==> src/rtl/blinker_pkg.sv <==
// Shared definitions for the blinker bank: channel mode encoding, default
// parameter values and a helper for the channel-select width.
package blinker_pkg;

  typedef enum logic [1:0] {
    ModeOff   = 2'd0,
    ModeOn    = 2'd1,
    ModeBlink = 2'd2,
    ModeBurst = 2'd3
  } blink_mode_t;

  localparam int unsigned DefCh     = 4;
  localparam int unsigned DefCntW   = 16;
  localparam int unsigned DefBurstW = 4;

  // Width of a channel index; a single-channel bank still gets a 1-bit select.
  function automatic int unsigned ch_idx_w(input int unsigned ch);
    return (ch > 1) ? $clog2(ch) : 1;
  endfunction

endpackage

==> src/rtl/blinker_channel.sv <==
// One blinker channel: holds its own mode, phase mask, burst counter, the
// registered previous phase and the registered output/busy flags.
// Ports:
//   clk, rst_n         clock, asynchronous active-low reset
//   ena                global enable; all non-config state holds while low
//   wr                 config write strobe already decoded for this channel
//   cfg_mode/mask/burst  config fields loaded on wr
//   count              shared time-base value
//   blink, busy        registered channel output and burst-in-progress flag
module blinker_channel
  import blinker_pkg::*;
#(
  parameter int unsigned CNT_W   = DefCntW,
  parameter int unsigned BURST_W = DefBurstW
) (
  input  logic               clk,
  input  logic               rst_n,
  input  logic               ena,
  input  logic               wr,
  input  blink_mode_t        cfg_mode,
  input  logic [CNT_W-1:0]   cfg_mask,
  input  logic [BURST_W-1:0] cfg_burst,
  input  logic [CNT_W-1:0]   count,
  output logic               blink,
  output logic               busy
);

  blink_mode_t        mode_q, mode_d;
  logic [CNT_W-1:0]   mask_q, mask_d;
  logic [BURST_W-1:0] remaining_q, remaining_d;
  logic               phase_q, phase_d;
  logic               out_q, out_d;
  logic               busy_q, busy_d;

  logic phase;
  logic rem_nz;
  logic fall;

  assign phase  = |(count & mask_q);
  assign rem_nz = (remaining_q != '0);
  assign fall   = ena & phase_q & ~phase;

  always_comb begin
    mode_d      = mode_q;
    mask_d      = mask_q;
    remaining_d = remaining_q;
    phase_d     = phase_q;
    out_d       = out_q;
    busy_d      = busy_q;

    if (ena) begin
      phase_d = phase;
      busy_d  = (mode_q == ModeBurst) & rem_nz;
      unique case (mode_q)
        ModeOff:   out_d = 1'b0;
        ModeOn:    out_d = 1'b1;
        ModeBlink: out_d = phase;
        ModeBurst: out_d = phase & rem_nz;
        default:   out_d = 1'b0;
      endcase
      // Saturating countdown of remaining pulses on each falling phase edge.
      if (fall && (mode_q == ModeBurst) && rem_nz) begin
        remaining_d = remaining_q - BURST_W'(1);
      end
    end

    // A write overrides any same-cycle decrement.
    if (wr) begin
      mode_d = cfg_mode;
      mask_d = cfg_mask;
      if (cfg_mode == ModeBurst) begin
        remaining_d = cfg_burst;
      end
    end
  end

  always_ff @(posedge clk or negedge rst_n) begin
    if (!rst_n) begin
      mode_q      <= ModeOff;
      mask_q      <= '0;
      remaining_q <= '0;
      phase_q     <= 1'b0;
      out_q       <= 1'b0;
      busy_q      <= 1'b0;
    end else begin
      mode_q      <= mode_d;
      mask_q      <= mask_d;
      remaining_q <= remaining_d;
      phase_q     <= phase_d;
      out_q       <= out_d;
      busy_q      <= busy_d;
    end
  end

  assign blink = out_q;
  assign busy  = busy_q;

endmodule

==> src/rtl/blinker_bank.sv <==
// Multi-channel blinker: a free-running time base shared by CH channels, each
// with its own mode and phase mask, configured through a single-cycle write port.
// Ports:
//   clk, rst_n    clock, asynchronous active-low reset
//   ena           global enable; freezes time base and channel state when low
//   cfg_we        config write strobe
//   cfg_ch        target channel (out-of-range values write nothing)
//   cfg_mode      0=OFF 1=ON 2=BLINK 3=BURST
//   cfg_mask      phase mask for the target channel
//   cfg_burst     burst length, BURST mode only
//   blink_out     registered channel outputs
//   busy          per-channel burst-in-progress flags
//   count_out     current time-base value
module blinker_bank
  import blinker_pkg::*;
#(
  parameter int unsigned CH      = DefCh,
  parameter int unsigned CNT_W   = DefCntW,
  parameter int unsigned BURST_W = DefBurstW
) (
  input  logic                    clk,
  input  logic                    rst_n,
  input  logic                    ena,
  input  logic                    cfg_we,
  input  logic [ch_idx_w(CH)-1:0] cfg_ch,
  input  logic [1:0]              cfg_mode,
  input  logic [CNT_W-1:0]        cfg_mask,
  input  logic [BURST_W-1:0]      cfg_burst,
  output logic [CH-1:0]           blink_out,
  output logic [CH-1:0]           busy,
  output logic [CNT_W-1:0]        count_out
);

  localparam int unsigned ChW = ch_idx_w(CH);

  logic [CNT_W-1:0] count_q, count_d;
  logic [CH-1:0]    ch_wr;

  assign count_d = ena ? (count_q + CNT_W'(1)) : count_q;

  always_ff @(posedge clk or negedge rst_n) begin
    if (!rst_n) begin
      count_q <= '0;
    end else begin
      count_q <= count_d;
    end
  end

  assign count_out = count_q;

  // Equality decode: an index at or beyond CH matches no channel, so such
  // writes fall away without side effects.
  for (genvar c = 0; c < CH; c++) begin : g_ch
    assign ch_wr[c] = cfg_we && (cfg_ch == ChW'(c));

    blinker_channel #(
      .CNT_W   (CNT_W),
      .BURST_W (BURST_W)
    ) u_channel (
      .clk       (clk),
      .rst_n     (rst_n),
      .ena       (ena),
      .wr        (ch_wr[c]),
      .cfg_mode  (blink_mode_t'(cfg_mode)),
      .cfg_mask  (cfg_mask),
      .cfg_burst (cfg_burst),
      .count     (count_q),
      .blink     (blink_out[c]),
      .busy      (busy[c])
    );
  end

endmodule

==> config.mk <==
export PLATFORM = ihp-sg13g2
export DESIGN_NAME = blinker_bank
export DESIGN_NICKNAME = d
export VERILOG_FILES = /design/src/rtl/blinker_pkg.sv /design/src/rtl/blinker_channel.sv /design/src/rtl/blinker_bank.sv
export SDC_FILE = /design/constraint.sdc
export NUM_CORES = 1
export LEC_CHECK = 0
export ABC_AREA = 1
export BUFFER_PORTS_ARGS = -buffer_cell sg13g2_buf_1
export CAP_MARGIN = 0
export CORE_MARGIN = 24
export CORE_UTILIZATION = 53
export CTS_CLUSTER_DIAMETER = 120
export DETAILED_ROUTE_END_ITERATION = 12
export MAX_ROUTING_LAYER = Metal4
export PLACE_DENSITY_LB_ADDON = 0.08
export SLEW_MARGIN = 0
export SYNTH_ARGS = -nofsm -noshare
export SYNTH_HDL_FRONTEND = slang
export SYNTH_HIERARCHICAL = 1
export SYNTH_SLANG_ARGS = --single-unit
export TNS_END_PERCENT = 30
==> constraint.sdc <==
create_clock -name clk -period 3.55 [get_ports clk]
set_clock_uncertainty 0.2 [all_clocks]
set_input_delay 0.5325 -clock clk [delete_from_list [all_inputs] [get_ports clk]]
set_output_delay 0.5325 -clock clk [all_outputs]
set_load 0.005 [all_outputs]
==> ihp-sg13g2_excerpts/config.mk <==
# Some lines of ihp-sg13g2/config.mk
# The design's config.mk overrides what is set with ?=.
export DONT_USE_CELLS += \
sg13g2_lgcp_1 \
sg13g2_sighold \
sg13g2_slgcp_1 \
sg13g2_dfrbp_2
export IO_PLACER_V ?= Metal2
export IO_PLACER_H ?= Metal3
export MIN_ROUTING_LAYER    ?= Metal2
export MAX_ROUTING_LAYER    ?= Metal5
==> ihp-sg13g2_excerpts/tech.lef <==
# Some lines of ihp-sg13g2/lef/sg13g2_tech.lef
LAYER Metal1
  TYPE ROUTING ;
  DIRECTION HORIZONTAL ;
  PITCH 0.42 ;
  WIDTH 0.16 ;
END Metal1
LAYER Metal2
  TYPE ROUTING ;
  DIRECTION VERTICAL ;
  PITCH 0.48 ;
  WIDTH 0.20 ;
END Metal2
LAYER Metal3
  TYPE ROUTING ;
  DIRECTION HORIZONTAL ;
  PITCH 0.42 ;
  WIDTH 0.20 ;
END Metal3
LAYER Metal4
  TYPE ROUTING ;
  DIRECTION VERTICAL ;
  PITCH 0.48 ;
  WIDTH 0.20 ;
END Metal4
LAYER Metal5
  TYPE ROUTING ;
  DIRECTION HORIZONTAL ;
  PITCH 0.42 ;
  WIDTH 0.20 ;
END Metal5
# Some lines of ihp-sg13g2/lef/sg13g2_stdcell.lef
SITE CoreSite
  CLASS CORE ;
  SIZE 0.48 BY 3.78 ;
END CoreSite
==> ihp-sg13g2_excerpts/setRC.tcl <==
# Some lines of ihp-sg13g2/setRC.tcl
# kohm/um and pF/um, for estimates until the routed wires are extracted.
set_layer_rc -layer Metal2 -resistance 2.53519E-03 -capacitance 1.69121E-04
set_layer_rc -layer Metal3 -resistance 1.54329E-03 -capacitance 1.82832E-04
set_layer_rc -layer Metal4 -resistance 6.31424E-04 -capacitance 1.66454E-04
set_layer_rc -layer Metal5 -resistance 6.84051E-04 -capacitance 8.57431E-05
set_wire_rc -signal -resistance 2.07259E-03 -capacitance 1.73072E-04
set_wire_rc -clock -resistance 2.48603E-03 -capacitance 1.44812E-04
==> ihp-sg13g2_excerpts/cells.lib <==
/* Parts of the Liberty data used for synthesis and timing (excerpt, values as in the source).
   Cells: for some kinds of gate, the type with the most total area after synthesis (run 1). Some
   cells of the worst setup path after layout (run 1) are included. Some of that path's arcs have
   their delay table, in full. The other tables are samples, cut to their first index points. Other
   cells, attributes and tables are omitted. */
/* ihp-sg13g2/lib/sg13g2_stdcell_typ_1p20V_25C.lib */
library (sg13g2_stdcell_typ_1p20V_25C) {
  delay_model : table_lookup;
  capacitive_load_unit (1,pf);
  leakage_power_unit : "1pW";
  time_unit : "1ns";
  voltage_unit : "1V";
  nom_temperature : 25;
  nom_voltage : 1.2;
  operating_conditions (sg13g2_stdcell_typ_1p20V_25C) {
    process : 1;
    temperature : 25;
    voltage : 1.2;
  }
  lu_table_template (TIMING_DELAY_7x7ds1) {
    variable_1 : input_net_transition;
    variable_2 : total_output_net_capacitance;
  }
  power_lut_template (passive_POWER_7x1ds1) {
    variable_1 : input_transition_time;
  }
  cell (sg13g2_dfrbpq_1) {
    area : 48.9888;
    cell_leakage_power : 510.516;
    pin (Q) {
      direction : "output";
      function : "IQ";
      max_capacitance : 0.3;
    }
    pin (CLK) {
      direction : "input";
      capacitance : 0.00276968;
      rise_capacitance : 0.00296935;
      fall_capacitance : 0.00253673;
      internal_power () {
        rise_power (passive_POWER_7x1ds1) {
          index_1 ("0.0186, 0.0966, 0.174");
          values ( \
            "0.0110468, 0.0106605, 0.0106869" \
          );
        }
      }
    }
    pin (D) {
      direction : "input";
      capacitance : 0.00141962;
      rise_capacitance : 0.00140953;
      fall_capacitance : 0.00142972;
    }
    pin (RESET_B) {
      direction : "input";
      capacitance : 0.00508666;
      rise_capacitance : 0.00509659;
      fall_capacitance : 0.00507838;
    }
    ff (IQ,IQN) {
      clear : "RESET_B'";
      clocked_on : "CLK";
      next_state : "D";
    }
  }
  cell (sg13g2_mux2_1) {
    area : 18.144;
    cell_leakage_power : 246.339;
    pin (X) {
      direction : "output";
      function : "(!S*A0)+(S*A1)";
      max_capacitance : 0.3;
    }
    pin (A0) {
      direction : "input";
      capacitance : 0.00278055;
      rise_capacitance : 0.00282301;
      fall_capacitance : 0.00273808;
    }
    pin (A1) {
      direction : "input";
      capacitance : 0.00288461;
      rise_capacitance : 0.0029269;
      fall_capacitance : 0.00284232;
    }
    pin (S) {
      direction : "input";
      capacitance : 0.00505031;
      rise_capacitance : 0.00509659;
      fall_capacitance : 0.00500403;
    }
  }
  cell (sg13g2_nand2_1) {
    area : 7.2576;
    cell_leakage_power : 81.2456;
    pin (Y) {
      direction : "output";
      function : "!(A*B)";
      max_capacitance : 0.3;
    }
    pin (A) {
      direction : "input";
      capacitance : 0.00288593;
      rise_capacitance : 0.00292764;
      fall_capacitance : 0.00284422;
    }
    pin (B) {
      direction : "input";
      capacitance : 0.00297812;
      rise_capacitance : 0.00309603;
      fall_capacitance : 0.0028602;
    }
  }
  cell (sg13g2_nand4_1) {
    area : 10.8864;
    pin (Y) {
      direction : "output";
      function : "!(A*B*C*D)";
      max_capacitance : 0.3;
      timing () {
        related_pin : "A";
        timing_sense : negative_unate;
        timing_type : combinational;
        cell_fall (TIMING_DELAY_7x7ds1) {
          index_1 ("0.0186, 0.0966, 0.174, 0.3294, 0.6408, 1.263, 2.5074");
          index_2 ("0.001, 0.0234, 0.039, 0.0648, 0.108, 0.18, 0.3");
          values ( \
            "0.0571422, 0.23621, 0.358715, 0.560983, 0.899797, 1.46363, 2.40448", \
            "0.0832838, 0.269501, 0.392465, 0.595222, 0.934148, 1.49842, 2.43911", \
            "0.101703, 0.302745, 0.426483, 0.629321, 0.968394, 1.53301, 2.47339", \
            "0.128065, 0.362824, 0.492718, 0.69756, 1.03638, 1.60097, 2.54196", \
            "0.166688, 0.458366, 0.607765, 0.829731, 1.17673, 1.74079, 2.68016", \
            "0.222943, 0.598115, 0.783269, 1.04512, 1.43144, 2.02012, 2.9652", \
            "0.306275, 0.798252, 1.03454, 1.36326, 1.83016, 2.50546, 3.51282" \
          );
        }
      }
    }
    pin (A) {
      direction : "input";
      capacitance : 0.00287103;
      rise_capacitance : 0.00290247;
      fall_capacitance : 0.00283958;
    }
    pin (B) {
      direction : "input";
      capacitance : 0.00301034;
      rise_capacitance : 0.00310698;
      fall_capacitance : 0.00291369;
    }
    pin (C) {
      direction : "input";
      capacitance : 0.00302907;
      rise_capacitance : 0.00313842;
      fall_capacitance : 0.00291972;
    }
    pin (D) {
      direction : "input";
      capacitance : 0.00299934;
      rise_capacitance : 0.00312127;
      fall_capacitance : 0.00287742;
    }
  }
  cell (sg13g2_nor3_2) {
    area : 16.3296;
    pin (Y) {
      direction : "output";
      function : "!(A+B+C)";
      max_capacitance : 0.6;
      timing () {
        related_pin : "C";
        timing_sense : negative_unate;
        timing_type : combinational;
        cell_rise (TIMING_DELAY_7x7ds1) {
          index_1 ("0.0186, 0.0966, 0.174, 0.3294, 0.6408, 1.263, 2.5074");
          index_2 ("0.001, 0.0468, 0.078, 0.1296, 0.216, 0.36, 0.6");
          values ( \
            "0.0462979, 0.253526, 0.390759, 0.617562, 0.997037, 1.62928, 2.68308", \
            "0.0695274, 0.282839, 0.420789, 0.648393, 1.02916, 1.66096, 2.71514", \
            "0.0837911, 0.313448, 0.451341, 0.678827, 1.05892, 1.69223, 2.74592", \
            "0.103388, 0.372808, 0.514885, 0.74282, 1.1224, 1.75539, 2.80949", \
            "0.131708, 0.469908, 0.631673, 0.872589, 1.25616, 1.88833, 2.94145", \
            "0.171893, 0.606864, 0.806901, 1.08925, 1.50625, 2.1514, 3.20189", \
            "0.229713, 0.794729, 1.05377, 1.40776, 1.91268, 2.63493, 3.73142" \
          );
        }
      }
    }
    pin (A) {
      direction : "input";
      capacitance : 0.00575969;
      rise_capacitance : 0.00569391;
      fall_capacitance : 0.00582547;
    }
    pin (B) {
      direction : "input";
      capacitance : 0.0057518;
      rise_capacitance : 0.00575015;
      fall_capacitance : 0.00575344;
    }
    pin (C) {
      direction : "input";
      capacitance : 0.00557185;
      rise_capacitance : 0.00574315;
      fall_capacitance : 0.00540054;
    }
  }
}
# --- Yosys cells after proc, flatten, opt, wreduce, memory -nomap -nowiden ---
# Cells that the tools add are included.
op_classes:
  n_addsub: 5
  n_eq_ne: 16
  muxes: 20
  bitwise: 24
  n_reduce_logical: 25
ops:
  columns: ["cell", "count"]
  rows:
  - ["16-bit AND", 4]
  - ["4-bit two-way mux", 16]
  - ["16-bit OR reduction", 4]
  - ["2-bit == test, second input constant", 11]
  - ["16-bit by 1-bit adder with 16-bit output, second input constant", 1]
  - ["1-bit AND", 16]
  - ["1-bit case mux with 4 select lines", 4]
  - ["4-bit nonzero test", 4]
  - ["4-bit by 1-bit subtractor with 4-bit output, second input constant", 4]
  - ["1-bit logical AND", 12]
  - ["2-bit by 1-bit == test with 1-bit output, second input constant", 5]
  - ["2-bit zero test", 5]
  - ["1-bit inverter", 4]
totals:
  reg_bits: 116
  in_bits: 28
  wordCells: 115

# --- Longest topological paths before layout ---
# Gate-level depths: netlist (run 1).
logic_depth:
  word_depth: 10
  depth_mapped: 10
  mapped_depth_nobuf: 10

# --- By module ---
# The synthesis (run 1) kept the hierarchy.
modules_own_cells:
  columns: ["module", "n_inst", "cells_each", "area_per_inst_um2"]
  rows:
  - ["blinker_channel", 4, 118, 2131.9]
  - ["blinker_bank", 1, 67, 1266.5]

# --- Worst setup path after synthesis (run 1) ---
# No wires, ideal clock.
synth_path:
  kind: "input -> register"
  start: "input port ena"
  end: "register count_q[15] (netlist: count_out[15])"
  setup_ns: 0.124
  t_arrival_ns: 1.554
  slack_ns: 1.672
  path_stages: 8
  path_cell_list: "nand2_2 > nor3_2 > nand4_1 > nor3_2 > nand3_1 > nor3_2 > nand3_1 > xnor2_1"
synth_lines:
  columns: ["item", "line_no", "rtl"]
  rows:
  - ["start: declaration", "blinker_bank.sv:23", "input logic ena,"]
  - ["end signal: assignment", "blinker_bank.sv:45", "count_q <= count_d;"]
  - ["end: declaration", "blinker_bank.sv:36", "logic [CNT_W-1:0] count_q, count_d;"]

# --- Worst setup path in the final report (run 1) ---
layout_path:
  start: "register count_q[0] (netlist: count_out[0])"
  end: "register count_q[14] (netlist: count_out[14])"
layout_via:
  elab_chain_cells: 1
layout_lines:
  columns: ["item", "line_no", "rtl"]
  rows:
  - ["16-bit by 1-bit adder with 16-bit output", "blinker_bank.sv:39", "assign count_d = ena ? (count_q + CNT_W'(1)) : count_q;"]
# Every way passes these cells.
# A chain may end at the register's enable or synchronous reset.

# --- Cells and area after synthesis (run 1), for the excerpt's cell types ---
synth_cell_usage:
  columns: ["cell", "count", "area_um2"]
  rows:
  - ["dfrbpq_1", 116, 5682.7]
  - ["mux2_1", 60, 1088.6]
  - ["nand2_1", 138, 1001.5]
  - ["nor3_2", 7, 114.3]
  - ["nand4_1", 5, 54.4]
  - ["types not in the excerpt (15)", 213, 1852.5]
  - ["total", 539, 9794.1]

# --- Slew, load and delay along the final worst setup path (run 1) ---
# With extracted wires. A load is pins plus wire; the timer also models wire resistance, so a delay can differ from the table's value at that load.
layout_launch:
  kind: "register -> register"
  launch_clk_at_ns: 0.4145
layout_path_arcs:
  columns: ["cell", "pins", "edges", "input_wire_delay_ns", "in_slew_ns", "fanout", "load_pF", "cell_delay_ns", "t_out_ns"]
  rows:
  - ["dfrbpq_1", "CLK->Q", "rise->rise", 0.0000, 0.0367, 8, 0.0501, 0.3039, 0.7184]
  - ["nand2_2", "A->Y", "rise->fall", 0.0004, 0.2073, 2, 0.0137, 0.1066, 0.8254]
  - ["nor3_2", "C->Y", "fall->rise", 0.0002, 0.0796, 2, 0.0087, 0.1001, 0.9257]
  - ["nand4_1", "A->Y", "rise->fall", 0.0001, 0.0961, 3, 0.0156, 0.2044, 1.1301]
  - ["nor3_2", "C->Y", "fall->rise", 0.0001, 0.2096, 4, 0.0187, 0.1803, 1.3105]
  - ["nand3_1", "A->Y", "rise->fall", 0.0002, 0.1681, 4, 0.0210, 0.2314, 1.5422]
  - ["nor3_2", "C->Y", "fall->rise", 0.0001, 0.2095, 5, 0.0253, 0.2145, 1.7568]
  - ["nand2_1", "A->Y", "rise->fall", 0.0005, 0.2065, 2, 0.0100, 0.1271, 1.8844]
  - ["nor2_1", "B->Y", "fall->rise", 0.0001, 0.0974, 1, 0.0049, 0.0835, 1.9680]
  - ["a21oi_1", "B1->Y", "rise->fall", 0.0000, 0.0705, 1, 0.0047, 0.0481, 2.0161]
layout_path_end:
  t_arrival_ns: 2.0161
  t_required_ns: 3.6466
  slack_ns: 1.6304

==> reports/results.ini, run 1 <==
[run_status]
outcome = complete, but fails checks
violations = fanout limit

[power_and_ir_drop]
power_density_nw_per_um2 = 338
ir_worst_vdd_v = 0.00715
clkPwrFrac_pct = 28.2
seqPwrFrac_pct = 59.8
p_int_mw = 3.02
power_switching_mw = 0.779
leakagePower_nw = 489
switching_share_pct = 20.5
pwr-share-comb_pct = 12.0

[clock_network]
cts_buffers = 49
cts_setup_buffers = 0
cts.repair.resized = 0
htree_levels = 5
cts_tree = built
cts-root-buf = buf_4
cts_buffer_depth = 3
clock_latency_ps = 420
cts_sinks = 116
cts_hold_buf = 0
clkTransAtPathRegs_ps = 40

[grt]
grt_pass1_wl_um = 27600
grt_max_degree = 17
grt_use_total_pct = 9.94
grt_antenna_before_repair = 0
globalRouteOverflowTotal = 0
grt_pass1_vias = 4167

[drt]
drcViolationCount = 0
first_iter_violations = 201
routedWlPerCell_um = 26.0
ant_nets = 0
avgViaCountPerCell = 5.89
routed_wl_um = 17500
num_vias = 3971
dr.pass1.iters = 5

[min_path]
hold_path_class = reg2reg
whs_path_depth = 2

[timing]
max-slew-margin-rel_pct = 80.2
period_needed_ps = 1920
setup_tns_ps = 0
finalHoldViolations = 0
whs_ps = 89.1
fmax_ghz = 0.521
period_share_pct = 54.1
slew_violations = 0
drv_fanout = 1
setup_viol = 0
rsz0062_at_grt = false
worst_slew_pin_slew_ps = 497

[critical_path]
cp_max_fo = 8
worstPathRequired_ps = 3650
rrSetupSlack_ps = 1630
critPathBufInv = 0
crit_chain = nand2_2 > nor3_2 > nand4_1 > nor3_2 > nand3_1 > nor3_2 > nand2_1 > nor2_1 > a21oi_1
crit_top_cell = nor3_2
crit_path_start_kind = flip-flop
path_depth = 9
worstPathArrival_ps = 2020
cp_top_family = simple AND/OR/NAND/NOR gates
r2r_cells = 9
cp_slowest_cell = dfrbpq_1
cp_slowest_stage_delay_ps = 300
cp-end-kind = flip-flop
critPathKind = reg2reg

[placement]
numPlacedInstances = 613
gp_congestion = 0.609
post-dp-hpwl_um = 13300
numPortBuffers = 51

[flow_run]
drv_cap = 0

[finish]
final_util_pct = 62.5
layoutNonFillerInstCount = 674
num_antenna_cells = 0
area_growth_pct = 14.7
layout.nets = 692
drive_gt1_share_pct = 12.0

[synthesis]
synth_ff_type = dfrbpq_1
netlist_top_cells_count = nand2_1 (138), dfrbpq_1 (116), mux2_1 (60)
synth_area_sq_um = 9790
syn_inst = 539
ys.warnings.count = 7
ys_seq_area_share_pct = 58.0
syn_area_per_cell_sq_um = 18.2
yosysUniqueCellTypes = 20
syn_nets = 567
synth_top_area_share_pct = 58.0
synth.most_common_cell = nand2_1
synth_area_leader_cell = dfrbpq_1
ys_seq_elements = 116
synthTopCellsByArea = dfrbpq_1 (58%), mux2_1 (11%), nand2_1 (10%)

[die]
dieHeight_um = 184
initial_core_util_pct = 54.5
placement_rows = 35
taps = 0
die_area_sq_um = 33800
die_w_um = 184
coreArea_sq_um = 18000
io_pins = 52

## cells in the final DEF, fill, tap and decap left out
cell        n
nand2_1   138
dfrbpq_1  116
buf_1      82
mux2_1     60
inv_1      57
nor2_1     45
buf_4      33
o21ai_1    29
a21oi_1    20
buf_8      16
nand2_2    13
nand3_1    12
xor2_1      8
nor3_2      7
xnor2_1     6
nor2b_1     6
nor3_1      5
nand4_1     5
nor2_2      4
nor2b_2     4
and2_1      4
mux2_2      4
## power groups by stage
stage,Combinational (mW),Clock [mW],Sequential [mW]
5_1_grt,0.517,1.16,2.30
3_5_place_dp,0.462,0,2.29
2_1_floorplan,0.319,0,2.24
4_1_cts,0.465,1.08,2.27
6_report,0.458,1.07,2.27
3_3_place_gp,0.452,0,2.28
## sequential cells by signal, summed over array words and instances (netlist names)
name and flops:
g_ch.u_channel/mask_q 64, g_ch.u_channel/blink 4, g_ch.u_channel/mode_q 8, count_out 16, g_ch.u_channel/phase_q 4, g_ch.u_channel/remaining_q 16
g_ch.u_channel/busy 4
## per-layer routing
metal   global-route usage [%]  vias up  routed length [um]
Metal3                    11.9       57                8190
Metal1                       -     2116                   -
Metal5                       -        -                   0
Metal4                       0        0                 361
Metal2                    17.3     1798                9000
## final timing paths
check	from	to
max in group asynchronous	rst_n	g_ch[3].u_channel/mask_q[4]$_DFFE_PN0P_
min in group asynchronous	rst_n	g_ch[0].u_channel/blink$_DFFE_PN0P_
hold / removal	g_ch[3].u_channel/busy$_DFFE_PN0P_	g_ch[3].u_channel/busy$_DFFE_PN0P_
hold reg to reg	g_ch[3].u_channel/busy$_DFFE_PN0P_	g_ch[3].u_channel/busy$_DFFE_PN0P_
setup / recovery	count_out[0]$_DFFE_PN0P_	count_out[14]$_DFFE_PN0P_
setup reg to reg	count_out[0]$_DFFE_PN0P_	count_out[14]$_DFFE_PN0P_
## per-stage QoR
| stage | total power [mW] | cell area, sq um | setup WS (ps) |
|---|---|---|---|
| after floorplan | 2.56 | 9790 | 1670 |
| after global placement | 2.73 | 10300 | 1350 |
| after detailed placement | 2.75 | 10300 | 1260 |
| after CTS | 3.82 | 11200 | 1640 |
| after global routing | 3.97 | 11200 | 1480 |
| final | 3.80 | 11200 | 1630 |
## final cells by class
cell class	count	area, sq um
inverter	45	245
sequential	116	5680
fill	906	6730
clock inverter	12	65.3
timing repair buffer	82	595
multi-input combinational	370	3790
clock buffer	49	856
## cells by family after synthesis
family                 synth area share [%]
AO/OA/AOI/OAI                          4.54
multiplexers                           11.9
XOR/XNOR                               2.07
AND/OR/NAND/NOR                        20.2
flip-flops                             58.0
buffers and inverters                  3.24
## worst reg2reg max path, stage by stage (launching register included)
cell and delay [ps]:
dfrbpq_1 300, nand2_2 110, nor3_2 100, nand4_1 200, nor3_2 180, nand3_1 230, nor3_2 210, nand2_1 130
nor2_1 80, a21oi_1 50
Power figures use the tool's default switching activity.
==> run 2: changes to the inputs <==
- clock period: 3.55 -> 1.62 ns (I/O delays scaled with it)
==> run 2 against run 1 <==
Net effect:
- routed wire length rose by 7.2%
- total power grew 120%
- clock power grew 120%
- global-route usage up 0.77 points
- sequential power is 120% higher
- the run still ends with fanout limit unresolved
==> reports/results.ini, run 2 (synthesized netlist as in run 1, its figures left out) <==
[run_status]
outcome = complete, but fails checks
violations = fanout limit

[timing]
drv_fanout = 1
fmax_ghz = 0.658
max-slew-margin-rel_pct = 88.8
setup_viol = 0
worst_slew_pin_slew_ps = 280
rsz0062_at_grt = false
slew_violations = 0
finalHoldViolations = 0
period_share_pct = 93.7
period_needed_ps = 1520

[power_and_ir_drop]
pwr-share-comb_pct = 13.7
p_int_mw = 6.71
seqPwrFrac_pct = 58.4
switching_share_pct = 20.9
ir_worst_vdd_v = 0.0162
power_switching_mw = 1.77
total_power_mw = 8.48
clkPwrFrac_pct = 27.9
power_density_nw_per_um2 = 707
leakagePower_nw = 452

[clock_network]
cts-root-buf = buf_4
cts_buffers = 49
cts_tree = built
cts_buffer_depth = 3
htree_levels = 5
clock_latency_ps = 420
clkTransAtPathRegs_ps = 40
cts_sinks = 116

[die]
initial_core_util_pct = 54.5
placement_rows = 35
io_pins = 52
coreArea_sq_um = 18000
taps = 0
dieHeight_um = 184
die_w_um = 184
die_area_sq_um = 33800

[drt]
dr.pass1.iters = 4
routed_wl_um = 18800
first_iter_violations = 138
num_vias = 4232
drcViolationCount = 0
ant_nets = 0
avgViaCountPerCell = 5.79
drt-metal2-wl_um = 9230
wl_metal3_um = 9150
routedWlPerCell_um = 25.7
wl_metal4_um = 423

[grt]
grt_pass1_vias = 4548
globalRouteOverflowTotal = 0
grt_max_degree = 17
grt_pass1_wl_um = 29900
grt_use_total_pct = 10.7
grt_antenna_before_repair = 0

[critical_path]
worstPathArrival_ps = 1620
critPathKind = reg2reg
worstPathRequired_ps = 1720
cp_max_fo = 5
r2r_cells = 9
crit_path_start_kind = flip-flop
rrSetupSlack_ps = 100
cp-end-kind = flip-flop
reg2reg_from = count_out[0]$_DFFE_PN0P_
worstReg2RegEnd = count_out[14]$_DFFE_PN0P_

[flow_run]
drv_cap = 0

[finish]
num_antenna_cells = 0
drive_gt1_share_pct = 13.3
largest_reg_flops = 64
most-common-layout-cells = nand2_1 (137), dfrbpq_1 (114), buf_1 (97)
multi_input_area_sq_um = 3800
layoutNonFillerInstCount = 731
largest-register = g_ch.u_channel/mask_q
seq_area_sq_um = 5690
final_common_cell = nand2_1
design_area_sq_um = 12000
nFillCells = 867
layout.nets = 749
area_growth_pct = 22.4

[min_path]
hold_path_class = in2reg
whs_path_depth = 6
hp-start = ena
min_to = count_out[6]$_DFFE_PN0P_

[placement]
numPlacedInstances = 638
placed_area_sq_um = 10600
numPortBuffers = 51
gp_congestion = 0.622
post-dp-hpwl_um = 13900

## run 2: cell count changes in the layout (fill, tap and decap cells not counted), sizes merged
cell and delta:
dlygate4sd3 +30, buf +27
## run 2: critical path, stage by stage, from the launching register on
cell,delay [ps]
dfrbpq_2,190
nand2_2,50
nor3_2,110
nand4_1,150
nor3_2,130
nand3_1,130
nor3_2,190
nand2_2,90
nor2_1,110
a21oi_2,50
## run 2: what timing repair did
item | in CTS | in global routing
resized for setup | 0 | 4
endpoints found under the hold margin | 97 | 3
endpoints found under the setup margin | 0 | 8
setup buffers | 0 | 3
hold buffers | 28 | 3
## run 2: power groups by stage
| stage | Combinational, mW | Clock, mW | Sequential, mW |
|---|---|---|---|
| 2_1_floorplan | 0.700 | 0 | 4.91 |
| 3_5_place_dp | 1.10 | 0 | 4.98 |
| 4_1_cts | 1.15 | 2.39 | 4.95 |
| 3_3_place_gp | 1.08 | 0 | 4.96 |
| 6_report | 1.16 | 2.37 | 4.95 |
| 5_1_grt | 1.31 | 2.54 | 5.01 |
## run 2: worst max path at each step
stage	startpoint	cells after the start	slack, ps	end
floorplan	count_out[0]$_DFFE_PN0P_	8	7	count_out[15]$_DFFE_PN0P_
global placement	ena	10	20	count_out[14]$_DFFE_PN0P_
detailed placement	ena	10	-50	count_out[14]$_DFFE_PN0P_
CTS	ena	11	7	count_out[14]$_DFFE_PN0P_
global route	cfg_ch[1]	8	3	g_ch[3].u_channel/mask_q[6]$_DFFE_PN0P_
finish	count_out[0]$_DFFE_PN0P_	9	100	count_out[14]$_DFFE_PN0P_
## run 2: cell type report
class                           instances  share of cell area (%)
Timing Repair Buffer                  139                    11.1
Multi-Input combinational cell        370                    31.7
Clock buffer                           49                    7.14
Inverter                               45                    2.04
Sequential cell                       116                    47.4
Clock inverter                         12                   0.545
## run 2: through the flow
stage	hold WS, ps	setup slack [ps]	TNS [ps]	util [%]
finish	51.0	101	0	66.7
global route	61.8	2.85	0	66.7
CTS	89.6	7.40	0	66.4
detailed placement	79.2	-46.3	-91.3	58.7
global placement	77.8	18.0	0	58.7
floorplan	72.5	6.96	0	-
## run 2: metal layers
| metal | vias to the layer above | track usage, % | share of wire [%] |
|---|---|---|---|
| Metal4 | 0 | 0.186 | 2.2 |
| Metal5 | - | - | 0 |
| Metal1 | 2221 | - | - |
| Metal2 | 1939 | 17.6 | 49 |
| Metal3 | 72 | 13.5 | 49 |
